<file path="src/rtl/logic_unit_arbiter.sv">
// Round-robin arbiter sharing one bitwise logic unit among NREQ requesters.
// One request in flight: IDLE grants, EXEC computes, RESP holds the tagged result.
module logic_unit_arbiter #(
   parameter int NREQ  = 4,
   parameter int WIDTH = 8,
   localparam int IDW  = (NREQ > 1) ? $clog2(NREQ) : 1
) (
   input  logic                   clk,
   input  logic                   rst_n,
   input  logic [NREQ-1:0]        req_valid,
   output logic [NREQ-1:0]        req_ready,
   input  logic [2*NREQ-1:0]      req_op,
   input  logic [WIDTH*NREQ-1:0]  req_a,
   input  logic [WIDTH*NREQ-1:0]  req_b,
   output logic                   rsp_valid,
   input  logic                   rsp_ready,
   output logic [IDW-1:0]         rsp_id,
   output logic [WIDTH-1:0]       rsp_y,
   output logic                   rsp_zero
);

   localparam int SW = IDW + 1;

   typedef enum logic [1:0] {IDLE, EXEC, RESP} state_t;

   state_t           state, state_nx;
   logic [IDW-1:0]   ptr, ptr_nx, win, id_q;
   logic [SW-1:0]    sum;
   logic             found, accept;
   logic [1:0]       op_sel, op_q;
   logic [WIDTH-1:0] a_sel, b_sel, a_q, b_q, f;

   // Scan from ptr upward, wrapping modulo NREQ; first valid requester wins.
   always_comb begin
      found  = 1'b0;
      win    = '0;
      sum    = '0;
      op_sel = '0;
      a_sel  = '0;
      b_sel  = '0;
      for (int unsigned k = 0; k < NREQ; k++) begin
         sum = {1'b0, ptr} + SW'(k);
         if (sum >= SW'(NREQ)) sum = sum - SW'(NREQ);
         if (!found && req_valid[sum[IDW-1:0]]) begin
            found = 1'b1;
            win   = sum[IDW-1:0];
         end
      end
      for (int unsigned k = 0; k < NREQ; k++) begin
         if (found && win == IDW'(k)) begin
            op_sel = req_op[2*k +: 2];
            a_sel  = req_a[WIDTH*k +: WIDTH];
            b_sel  = req_b[WIDTH*k +: WIDTH];
         end
      end
   end

   assign ptr_nx    = (win == IDW'(NREQ-1)) ? '0 : win + IDW'(1);
   assign req_ready = (rst_n && state == IDLE && found) ? (NREQ'(1) << win) : '0;

   always_comb begin
      unique case (op_q)
         2'b00:   f = a_q & b_q;
         2'b01:   f = a_q | b_q;
         2'b10:   f = a_q ^ b_q;
         default: f = ~a_q;
      endcase
   end

   always_comb begin
      state_nx = state;
      accept   = 1'b0;
      unique case (state)
         IDLE: begin
            if (found) begin
               accept   = 1'b1;
               state_nx = EXEC;
            end
         end
         EXEC:    state_nx = RESP;
         RESP:    if (rsp_ready) state_nx = IDLE;
         default: state_nx = IDLE;
      endcase
   end

   always_ff @(posedge clk or negedge rst_n) begin
      if (!rst_n) begin
         state     <= IDLE;
         ptr       <= '0;
         op_q      <= '0;
         a_q       <= '0;
         b_q       <= '0;
         id_q      <= '0;
         rsp_valid <= 1'b0;
         rsp_id    <= '0;
         rsp_y     <= '0;
         rsp_zero  <= 1'b0;
      end else begin
         state <= state_nx;
         if (accept) begin
            op_q <= op_sel;
            a_q  <= a_sel;
            b_q  <= b_sel;
            id_q <= win;
            ptr  <= ptr_nx;
         end
         if (state == EXEC) begin
            rsp_y     <= f;
            rsp_zero  <= (f == '0);
            rsp_id    <= id_q;
            rsp_valid <= 1'b1;
         end else if (state == RESP && rsp_ready) begin
            rsp_valid <= 1'b0;
         end
      end
   end

endmodule

</file>
<file path="config.mk">
export PLATFORM = ihp-sg13g2
export DESIGN_NAME = logic_unit_arbiter
export DESIGN_NICKNAME = d
export VERILOG_FILES = /design/src/rtl/logic_unit_arbiter.sv
export SDC_FILE = /design/constraint.sdc
export NUM_CORES = 1
export LEC_CHECK = 0
export BUFFER_PORTS_ARGS = -buffer_cell sg13g2_buf_1
export CAP_MARGIN = 5
export CORE_ASPECT_RATIO = 1.5
export CORE_MARGIN = 20
export CORE_UTILIZATION = 53
export CTS_BUF_LIST = sg13g2_buf_4
export CTS_CLUSTER_DIAMETER = 30
export DETAILED_ROUTE_END_ITERATION = 8
export GPL_ROUTABILITY_DRIVEN = 0
export PLACE_DENSITY = 0.83
export SYNTH_ARGS = -nofsm -noshare
export SYNTH_HDL_FRONTEND = slang
export SYNTH_SLANG_ARGS = --single-unit
</file>
<file path="constraint.sdc">
create_clock -name clk -period 1.26 [get_ports clk]
set_clock_uncertainty 0.1 [all_clocks]
set_input_delay 0 -clock clk [delete_from_list [all_inputs] [get_ports clk]]
set_output_delay 0 -clock clk [all_outputs]
set_load 0.005 [all_outputs]
</file>
**Word level (Yosys, flattened, before mapping)**

Cells that the tools add are included.

- Add/sub/neg operators: 8
- Multiply operators: 0
- Div/mod/pow operators: 0
- Order comparisons: 8
- Eq/ne operators: 9
- Shift-type cells: 1
- Mux-type cells: 42
- Bitwise logic cells: 4
- Reduce and logical (&&, ||, !) cells: 19

Operators by type and width:

| operator | number |
|---|---|
| 2-to-1 mux 8 bit | 8 |
| 2-to-1 mux 2 bit | 15 |
| case mux 8 bit (3 select lines) | 1 |
| less-than comparator 2 x 3 -> 1 bit (second input constant) | 4 |
| 2-to-1 mux 1 bit | 12 |
| logical AND 1 bit | 10 |
| greater-or-equal comparator 3 bit (second input constant) | 3 |
| AND 8 bit | 1 |
| binary-select mux 1 bit (select 2 bit) | 4 |
| equality test 2 bit (second input constant) | 4 |
| logical NOT 8 bit | 1 |
| NOT 8 bit | 1 |
| OR 8 bit | 1 |
| subtractor 2 x 1 -> 2 bit (second input constant) | 4 |
| XOR 8 bit | 1 |
| adder 2 x 2 -> 3 bit (second input constant) | 2 |
| equality test 2 x 1 -> 1 bit (second input constant) | 3 |
| logical NOT 2 bit | 3 |
| case mux 2 bit (3 select lines) | 1 |
| 2-to-1 mux 4 bit | 1 |
| != test 2 bit (second input constant) | 2 |
| << shifter 1 x 2 -> 4 bit (first input constant) | 1 |
| adder 2 x 1 -> 3 bit (second input constant) | 1 |
| greater-or-equal comparator 2 x 3 -> 1 bit (second input constant) | 1 |
| 4 further kinds | 6 |

- Bits in registers: 36
- Bits in latches: 0
- RAM bits: 0
- Memory bits (read-only): 0
- Bits of input ports: 79
- Output and inout bits: 16
- Memories: 0

**Depth between registers and ports, before layout**

Gate-level depths: netlist of the first run.

- Depth in word-level cells: 20
- Depth in mapped cells: 8
- Depth with buffers taken out: 6

**Worst setup path before layout of the first run**

Ideal clock, no wire load.

- Path type: register -> register
- Start: register ptr[1]
- End: register a_q[7]
- Data arrival time: 0.857 ns
- Slack: 0.174 ns
- Cell stages (with the launch flop): 8
- Buffers on the path: 1
- Cell sequence: dfrbpq_1 -> inv_4 -> nand2_1 -> a221oi_1 -> buf_2 -> and2_1 -> a221oi_1 -> a22oi_1

- Word-level cells in the longest chain between the ends: 20
- Elaborated cells on any way between the ends: 51
- Classes of those cells: 7 x add/sub; 4 x order compare; 3 x eq/ne; 26 x mux; 11 x reduce/logical

RTL lines:

| element | RTL line | source |
|---|---|---|
| from (decl) | 27 | `logic [IDW-1:0] ptr, ptr_nx, win, id_q;` |
| from (signal assigned) | 105 | `ptr <= ptr_nx;` |
| parallel branches: the longest is 20 deep, another holds adder 2 x 1 -> 3 bit | n/a |  |
| to (signal assigned) | 102 | `a_q <= a_sel;` |
| to (decl) | 31 | `logic [WIDTH-1:0] a_sel, b_sel, a_q, b_q, f;` |

Several ways; the timed one is not identified. The select of a mux whose other input is x is not followed.
A chain may end at the register's enable or synchronous reset.

**Worst setup path in the final report of the first run**

- Start: register ptr[0]
- End: register a_q[0]

The elaborated chain is that of the path after synthesis.

==> results.json, run 1 <==
{
  "status": "finished with violations",
  "violations": "negative setup slack",
  "grt_setup_unrepaired": "yes",
  "grt-ovfl-total": 0,
  "drc_errors": 0,
  "ir_drop_v": 0.00753,
  "clockBufferDepth": 2,
  "hold_path.class": "in2async",
  "worst_slack_ps": -224,
  "netlist_area_um2": 4460,
  "critPathMaxFanout": 6,
  "clock_latency_ps": 230,
  "hpwl_um": 8700,
  "fin_crit_sh_pct": 118,
  "die_x_um": 115,
  "cp.required_ps": 1240,
  "dr.pass1.iters": 5,
  "worstPathArrival_ps": 1470,
  "drt_iter0_drc": 533,
  "fmax_mhz": 674,
  "port-buffer-count": 94,
  "end_kind": "flip-flop",
  "tightest_slew_ps": 243,
  "core_um2": 8160,
  "hold_viol_final": 0,
  "powerDensity_nw_per_um2": 947,
  "diodes": 0,
  "h-tree-depth": 3,
  "maxSlewViolCount": 0,
  "dieHeight_um": 152,
  "tap-cell-count": 0,
  "cts_buffers": 9,
  "root_buffer": "buf_4",
  "yosysWarningCount": 1,
  "detail_route.wl_per_cell_um": 36.6,
  "startpoint_type": "flip-flop",
  "antenna_found_initial": 0,
  "area_growth_pct": 53.0,
  "io_pins": 95,
  "finalNetCount": 594,
  "yosys_most_used_dff": "dfrbpq_1",
  "via_count": 3852,
  "relSlewSlack_pct": 90.3,
  "clock_sinks": 36,
  "ant_nets": 0,
  "synth.distinct_cells": 26,
  "grt_pass1_wl_um": 24400,
  "path_clk_slew_ps": 50,
  "setup_viol": 23,
  "initial_utilization_pct": 54.7,
  "grt_max_degree": 9,
  "drive_gt1_share_pct": 11.0,
  "seq_area_frac_synth_pct": 39.6,
  "cts_tree": "done",
  "dieArea_um2": 17500,
  "fin_crit_ps": 1480,
  "drv_cap": 0,
  "power_leakage_uw": 0.160,
  "synth_seq_cells": 36,
  "grt_pass1_vias": 3287,
  "final.setup.tns_ps": -2590,
  "path_class": "reg2reg",
  "syn_avg_cell_area_um2": 14.6,
  "syn-num-nets": 384,
  "grtUsageTotal_pct": 13.1,
  "wl_um": 18900,
  "rows": 29,
  "fanout_violations": 0,
  "routed_via_density": 7.45,
  "fill_cells": 237,
  "syn_inst": 305,
  "place_ws_ps": -7.61
}
-- layout by cell type, fill, tap and decap left out, drive strengths merged --
cell type    Yosys  layout
buf             19     154
dlygate4sd3      0      73
dfrbpq          36      36
nor2            35      35
a21oi           32      32
inv             26      30
a221oi          26      26
and2            26      26
o21ai           21      21
a22oi           21      21
nor4            14      14
nand2           11      11
nand2b          10      10
a21o             8       8
mux2             8       8
or2              6       6
nor3             2       2
or3              2       2
and3             1       1
nor2b            1       1
-- cell type report --
type                    count  area [um2]  area share (%)
multi-input cells         224        2380            34.9
repair buffers            218        2360            34.7
flip-flops and latches     36        1770            26.0
inverters                  26         154            2.26
clock buffers               9         131            1.91
clock inverters             4        21.8           0.319
-- critical path, cell delays in order, from the launching register on --
cell	delay (ps)
dfrbpq_2	220
nand2b_2	100
buf_1	90
a21oi_1	90
o21ai_1	160
and2_1	170
buf_2	150
a21oi_1	130
a22oi_1	140
-- registers in the layout, indices dropped and copies added (netlist names) --
| register | cells |
|---|---|
| rsp_id | 2 |
| id_q | 2 |
| ptr | 2 |
| state | 2 |
| op_q | 2 |
| rsp_y | 8 |
| b_q | 8 |
| rsp_valid | 1 |
| rsp_zero | 1 |
| a_q | 8 |
-- where the power goes --
group          internal (uW)  switching (uW)
clock                    272             304
combinational           1350            1700
sequential              2360             470
total                   3980            2480
-- cells in the mapped netlist, types with 8 or more instances --
library cell	instances	share of area [%]
nand2b_1	10	2.0
a22oi_1	21	5.1
mux2_1	8	3.3
inv_1	22	2.7
a21oi_1	31	6.3
a21o_1	8	2.3
a221oi_1	26	8.5
o21ai_1	21	4.3
nor2_1	33	5.4
nor4_1	14	3.4
nand2_1	11	1.8
and2_1	26	5.3
dfrbpq_1	36	40
-- kinds of logic (layout without fill, tap and decap cells) --
logic type / count (synthesis) / in the layout / share of synthesized area (%)
multiplexers: 8 / 8 / 3.26
AO/OA/AOI/OAI: 108 / 108 / 26.8
AND/OR/NAND/NOR: 108 / 108 / 21.1
flip-flops: 36 / 36 / 39.6
buffers and inverters: 45 / 257 / 9.36
-- repair_timing --
action,CTS,global route
gates resized for setup,2,35
hold buffers,73,0
setup buffers,0,14
endpoints found under the hold margin,20,0
endpoints found under the setup margin,7,26
pin swaps,0,25
-- worst paths after layout --
check	from	to	slack [ps]	cells after the start
max in group asynchronous	rst_n	b_q[2]	610	3
worst max register to register	ptr[0]	a_q[0]	-220	8
min in group clk	req_valid[1]	id_q[1]	170	4
worst max-delay path	ptr[0]	a_q[0]	-220	8
worst min-delay path	rst_n	ptr[0]	40	1
worst min register to register	rsp_y[3]	rsp_y[3]	180	2
-- per-stage QoR --
stage | util [%] | total power, uW | hold WS (ps) | area, um2 | cells
global placement | 63.8 | 4960 | 64.7 | 5200 | 418
finish | 83.6 | 6460 | 40.9 | 6820 | 517
global route | 83.6 | 6750 | 32.5 | 6820 | 517
floorplan | - | 4460 | -37.8 | 4460 | 305
CTS | 80.3 | 5740 | 22.8 | 6550 | 504
detailed placement | 63.8 | 5050 | 71.5 | 5200 | 418
-- routing by layer --
metal | track usage, % | wire [um] | vias to the layer above
Metal5 | 0 | 92 | -
Metal4 | 5.63 | 4400 | 32
Metal3 | 15.7 | 6680 | 517
Metal2 | 33.4 | 7730 | 1742
Metal1 | - | - | 1561
No activity file was read; power rests on OpenSTA's default activity.
==> inputs of run 2 (changes only) <==
- CORE_UTILIZATION: 53 -> 48
- PLACE_DENSITY: 0.83 -> 0.8
- clock period: 1.26 -> 1.3 ns (I/O delays scaled with it)
==> run 2 against run 1 <==
The run still ends with negative setup slack unresolved. Fmax increased by 3.2%. Via count decreased by 8.1%. Wire length decreased by 12%. Core utilization decreased by 7.4 points. Critical endpoint is now b_q[7]. Highest routed layer unchanged.
==> results.json, run 2 (same netlist as run 1, synthesis figures left out) <==
{
  "final_common_cell": "buf_1",
  "drive_gt1_share_pct": 7.71,
  "h-tree-depth": 3,
  "rows": 30,
  "tightest_slew_ps": 240,
  "metal4WireLength_um": 3600,
  "ff2ff_path_depth": 8,
  "rrSetupSlack_ps": -140,
  "startpoint_type": "flip-flop",
  "fmax_mhz": 695,
  "wl_metal3_um": 5170,
  "min_from": "req_valid[1]",
  "worst_slack_ps": -138,
  "crit_path_start": "ptr[0]",
  "grt-ovfl-total": 0,
  "fin_crit_sh_pct": 111,
  "path_class": "reg2reg",
  "drc_errors": 0,
  "cts_tree": "done",
  "violations": "negative setup slack",
  "setup_viol": 16,
  "reg2reg_from": "ptr[0]",
  "tap-cell-count": 0,
  "hpwl_um": 8790,
  "end_kind": "flip-flop",
  "final_cell_mix": "buf_1, dlygate4sd3_1, nor2_1",
  "ant_nets": 0,
  "fill_cells": 345,
  "stdcell_area_um2": 6760,
  "routed_via_density": 6.82,
  "reg2reg_to": "b_q[7]",
  "io_pins": 95,
  "clock_latency_ps": 230,
  "die_x_um": 119,
  "grt_pass1_vias": 3180,
  "drt_iter0_drc": 523,
  "worstPathArrival_ps": 1410,
  "antenna_found_initial": 0,
  "whs_ps": 119,
  "grt_pass1_wl_um": 23200,
  "grtUsageTotal_pct": 11.8,
  "fin_crit_ps": 1440,
  "area_growth_pct": 51.6,
  "port-buffer-count": 94,
  "finalNetCount": 596,
  "dr.pass1.iters": 5,
  "ff_latch_area_um2": 1770,
  "drv_cap": 0,
  "powerDensity_nw_per_um2": 882,
  "path_clk_slew_ps": 50,
  "final.setup.tns_ps": -1070,
  "via_count": 3540,
  "maxSlewViolCount": 0,
  "initial_utilization_pct": 50.3,
  "relSlewSlack_pct": 90.4,
  "wl_metal2_um": 7810,
  "placed_area_um2": 5260,
  "grt_max_degree": 9,
  "diodes": 0,
  "status": "finished with violations",
  "critPathMaxFanout": 7,
  "clockBufferDepth": 2,
  "multiInputGateArea_um2": 2300,
  "wl_um": 16600,
  "clock_sinks": 36,
  "hold_viol_final": 0,
  "core_um2": 8870,
  "grt_setup_unrepaired": "yes",
  "dieHeight_um": 158,
  "reg_top3": "a_q x8, b_q x8, rsp_y x8",
  "place_ws_ps": -3.57,
  "root_buffer": "buf_4",
  "cts_buffers": 9,
  "cp.required_ps": 1270,
  "hold_path.class": "in2reg",
  "ir_drop_v": 0.0124,
  "fanout_violations": 0,
  "dieArea_um2": 18800,
  "power_leakage_uw": 0.197,
  "cp-endpoint": "b_q[7]",
  "detail_route.wl_per_cell_um": 32.0
}
-- run 2: cell count changes in the layout (fill, tap and decap cells not counted), moves of 2 or more --
cell,before,now
nor3_1,0,2
nor4_2,6,1
buf_2,14,6
nor3_2,2,0
nor4_1,8,13
buf_1,123,132
nand2_2,3,1
nand2_1,8,10
-- run 2: layer usage --
metal	GRT usage [%]	share of wire (%)	up-vias
Metal3	12.7	31	390
Metal4	5.03	22	12
Metal1	-	-	1570
Metal5	0	0.14	-
Metal2	33.2	47	1568
-- run 2: worst min-delay path by stage --
| stage | cells past startpoint | slack [ps] | to |
|---|---|---|---|
| after floorplan | 1 | -40 | req_ready[2] |
| after global placement | 2 | 70 | state[1] |
| after detailed placement | 2 | 70 | state[1] |
| after CTS | 3 | 40 | id_q[1] |
| after global routing | 4 | 130 | id_q[1] |
| final | 4 | 120 | id_q[1] |
-- run 2: cell type report --
class                      instances  area share [%]
sequential                        36            26.2
inverter                          26            2.28
multi-input combinational        224            34.0
clock inverter                     4           0.322
clock buffer                       9            1.93
timing repair buffer             220            35.2
-- run 2: what timing repair did --
item	CTS	global route
gates cloned	0	0
endpoints found under the setup margin	4	22
setup buffers	0	11
pin swaps	0	27
resized for setup	2	18
hold buffers	74	0
endpoints found under the hold margin	21	0
-- run 2: worst max-delay path: stages (launching register included) --
cell	delay [ps]
dfrbpq_2	210
nand2b_1	90
nand2b_1	80
a221oi_1	210
buf_2	180
buf_8	100
and2_1	80
a221oi_1	40
a22oi_1	190
-- run 2: per-stage QoR --
| step | power [uW] | cells | util, % |
|---|---|---|---|
| 2_1_floorplan | 4320 | 305 | - |
| 3_3_place_gp | 4840 | 421 | 59.1 |
| 3_5_place_dp | 4940 | 423 | 59.2 |
| 4_1_cts | 5620 | 510 | 74.6 |
| 5_1_grt | 6300 | 519 | 76.2 |
| 6_report | 5970 | 519 | 76.2 |
-- run 2: power breakdown --
part           switching [uW]  internal, uW  total [uW]
sequential                381          2290        2670
clock                     291           263         555
combinational            1450          1290        2740
==> inputs of run 3 (changes only) <==
- ABC_AREA: unset -> 1
- CORE_UTILIZATION: 48 -> 49
- SKIP_CTS_REPAIR_TIMING: unset -> 1
==> run 3 against run 2 <==
Synthesized area rose by 6.5%. First-iteration DRC count fell by 33%. Register-to-register slack got worse by 340 ps. Global-route usage fell by 3.0 points. Highest routed layer is now Metal4. Clock-buffer cell count did not move. Core utilization rose by 1.7 points. Sequential cell count did not move. Critical path depth rose by 4. The flow still finishes with violations (negative setup slack). Final area rose by 8.2%. Via count rose by 5.3%.
==> results.json, run 3 <==
{
  "drive_gt1_share_pct": 17.5,
  "maxSlewViolCount": 0,
  "cts_tree": "done",
  "cts_buffers": 9,
  "synthTopCellsByCount": "nand2_1, nand3_1, nor2_1",
  "dieHeight_um": 161,
  "path_clk_slew_ps": 50,
  "fin_crit_ps": 1780,
  "clockBufferDepth": 2,
  "synth_most_common_cell": "nand2_1",
  "final.setup.tns_ps": -9460,
  "worst_slack_ps": -482,
  "reg_top3": "a_q x8, b_q x8, rsp_y x8",
  "tap-cell-count": 0,
  "rows": 31,
  "ys_top_cells_by_area": "dfrbpq_1, nand3_1, nand2_1, nor2_1, nand4_1",
  "io_pins": 95,
  "port-buffer-count": 94,
  "yosys.area.top_type": "dfrbpq_1",
  "diodes": 0,
  "drc_errors": 0,
  "tightest_slew_ps": 219,
  "yosysWarningCount": 1,
  "via_count": 3729,
  "h-tree-depth": 3,
  "syn_inst": 382,
  "core_um2": 9390,
  "relSlewSlack_pct": 91.3,
  "critPathMaxFanout": 6,
  "ant_nets": 0,
  "synthXorXnorAreaFrac_pct": 0.611,
  "die_x_um": 120,
  "hold_viol_final": 0,
  "fanout_violations": 0,
  "grt-ovfl-total": 0,
  "violations": "negative setup slack",
  "seq_area_frac_synth_pct": 37.1,
  "final_core_util_pct": 77.9,
  "antenna_found_initial": 0,
  "startpoint_type": "flip-flop",
  "yosys_most_used_dff": "dfrbpq_1",
  "synth_top_cell_area_share_pct": 37.1,
  "synth.area.mux_share_pct": 3.06,
  "path_class": "reg2reg",
  "cp.required_ps": 1290,
  "initial_utilization_pct": 50.6,
  "synth.distinct_cells": 26,
  "setup_viol": 26,
  "netlist_area_um2": 4750,
  "worstPathArrival_ps": 1770,
  "final_cell_mix": "buf_1, nand2_1, nand3_1",
  "synth_compound_gate_area_share_pct": 4.28,
  "clock_sinks": 36,
  "grtUsageTotal_pct": 8.77,
  "dr.pass1.iters": 5,
  "end_kind": "flip-flop",
  "syn_avg_cell_area_um2": 12.4,
  "grt_max_degree": 9,
  "area_growth_pct": 54.0,
  "hold_path.class": "in2reg",
  "grt_pass1_vias": 2933,
  "fin_crit_sh_pct": 137,
  "finalNetCount": 681,
  "hpwl_um": 10100,
  "detail_route.wl_per_cell_um": 26.0,
  "wl_um": 15800,
  "dieArea_um2": 19300,
  "fmax_mhz": 561,
  "grt_setup_unrepaired": "yes",
  "status": "finished with violations",
  "drv_cap": 0,
  "routed_via_density": 6.14,
  "root_buffer": "buf_4",
  "synth_seq_cells": 36,
  "synth_comb_area_leader": "simple AND/OR/NAND/NOR gates",
  "drt_iter0_drc": 348,
  "clock_latency_ps": 240,
  "syn-num-nets": 461,
  "synthSimpleGateAreaFrac_pct": 46.3,
  "grt_pass1_wl_um": 18600,
  "final_common_cell": "buf_1"
}
run 3: cell count changes in the layout (fill, tap and decap cells not counted), moves of 13 or more:
cell	change
buf_2	+15
a21oi_1	-27
nor2b_1	+17
nand4_1	+20
nand2_1	+63
and2_1	-25
inv_1	+14
dlygate4sd3_1	-32
buf_8	+13
a22oi_1	-19
nand2_2	+23
nand3_1	+73
a221oi_1	-25
run 3: cell families (layout without fill, tap and decap cells):
family | after synthesis | in the layout
buf+inv | 56 | 281
xor+xnor | 2 | 2
flops | 36 | 36
compound gates | 21 | 21
mux | 8 | 8
simple gates | 259 | 259
run 3: final timing paths:
check                      startpoint       end  slack [ps]  cells after the start
setup / recovery               ptr[0]    a_q[7]        -480                     12
hold / removal              req_a[10]    a_q[2]           3                      5
setup reg to reg               ptr[0]    a_q[7]        -480                     12
hold reg to reg              rsp_y[2]  rsp_y[2]         180                      2
max in group asynchronous       rst_n    b_q[1]         810                      2
min in group asynchronous       rst_n   id_q[0]         170                      2
run 3: stage by stage:
stage / setup WS, ps / cell area, um2 / cells / hold WS, ps
6_report: -482 / 7320 / 607 / 3.01
2_1_floorplan: -60.4 / 4790 / 382 / -4.02
3_5_place_dp: -245 / 5980 / 533 / 116
4_1_cts: -444 / 6150 / 549 / -129
3_3_place_gp: -195 / 5980 / 533 / 104
5_1_grt: -614 / 7320 / 607 / 3.65
run 3: area by class of cell:
| cell class | count | area [um2] |
|---|---|---|
| timing repair buffer | 230 | 2470 |
| fill | 357 | 2080 |
| sequential | 36 | 1770 |
| inverter | 35 | 203 |
| clock buffer | 9 | 131 |
| multi-input combinational | 290 | 2700 |
| clock inverter | 7 | 38.1 |
run 3: layer usage:
| metal | vias to the layer above | routed length (um) | track usage (%) |
|---|---|---|---|
| Metal1 | 1740 | - | - |
| Metal2 | 1718 | 8480 | 25.2 |
| Metal3 | 271 | 5490 | 11.4 |
| Metal4 | 0 | 1810 | 0 |
| Metal5 | - | 0 | 0 |
run 3: worst max-delay path, cell delays in order, from the launching register on:
cell and delay (ps):
dfrbpq_2 250, xnor2_1 180, nor2_2 80, o21ai_1 150
nand2_1 120, nor2b_2 140, buf_2 140, buf_8 90
buf_8 70, nand4_1 110, nand2_1 60, nor2_1 50
nor2b_1 90
Power of run 3 is not shown: default switching activity piles up to over one toggle a cycle in this logic, so the estimate is an artifact.
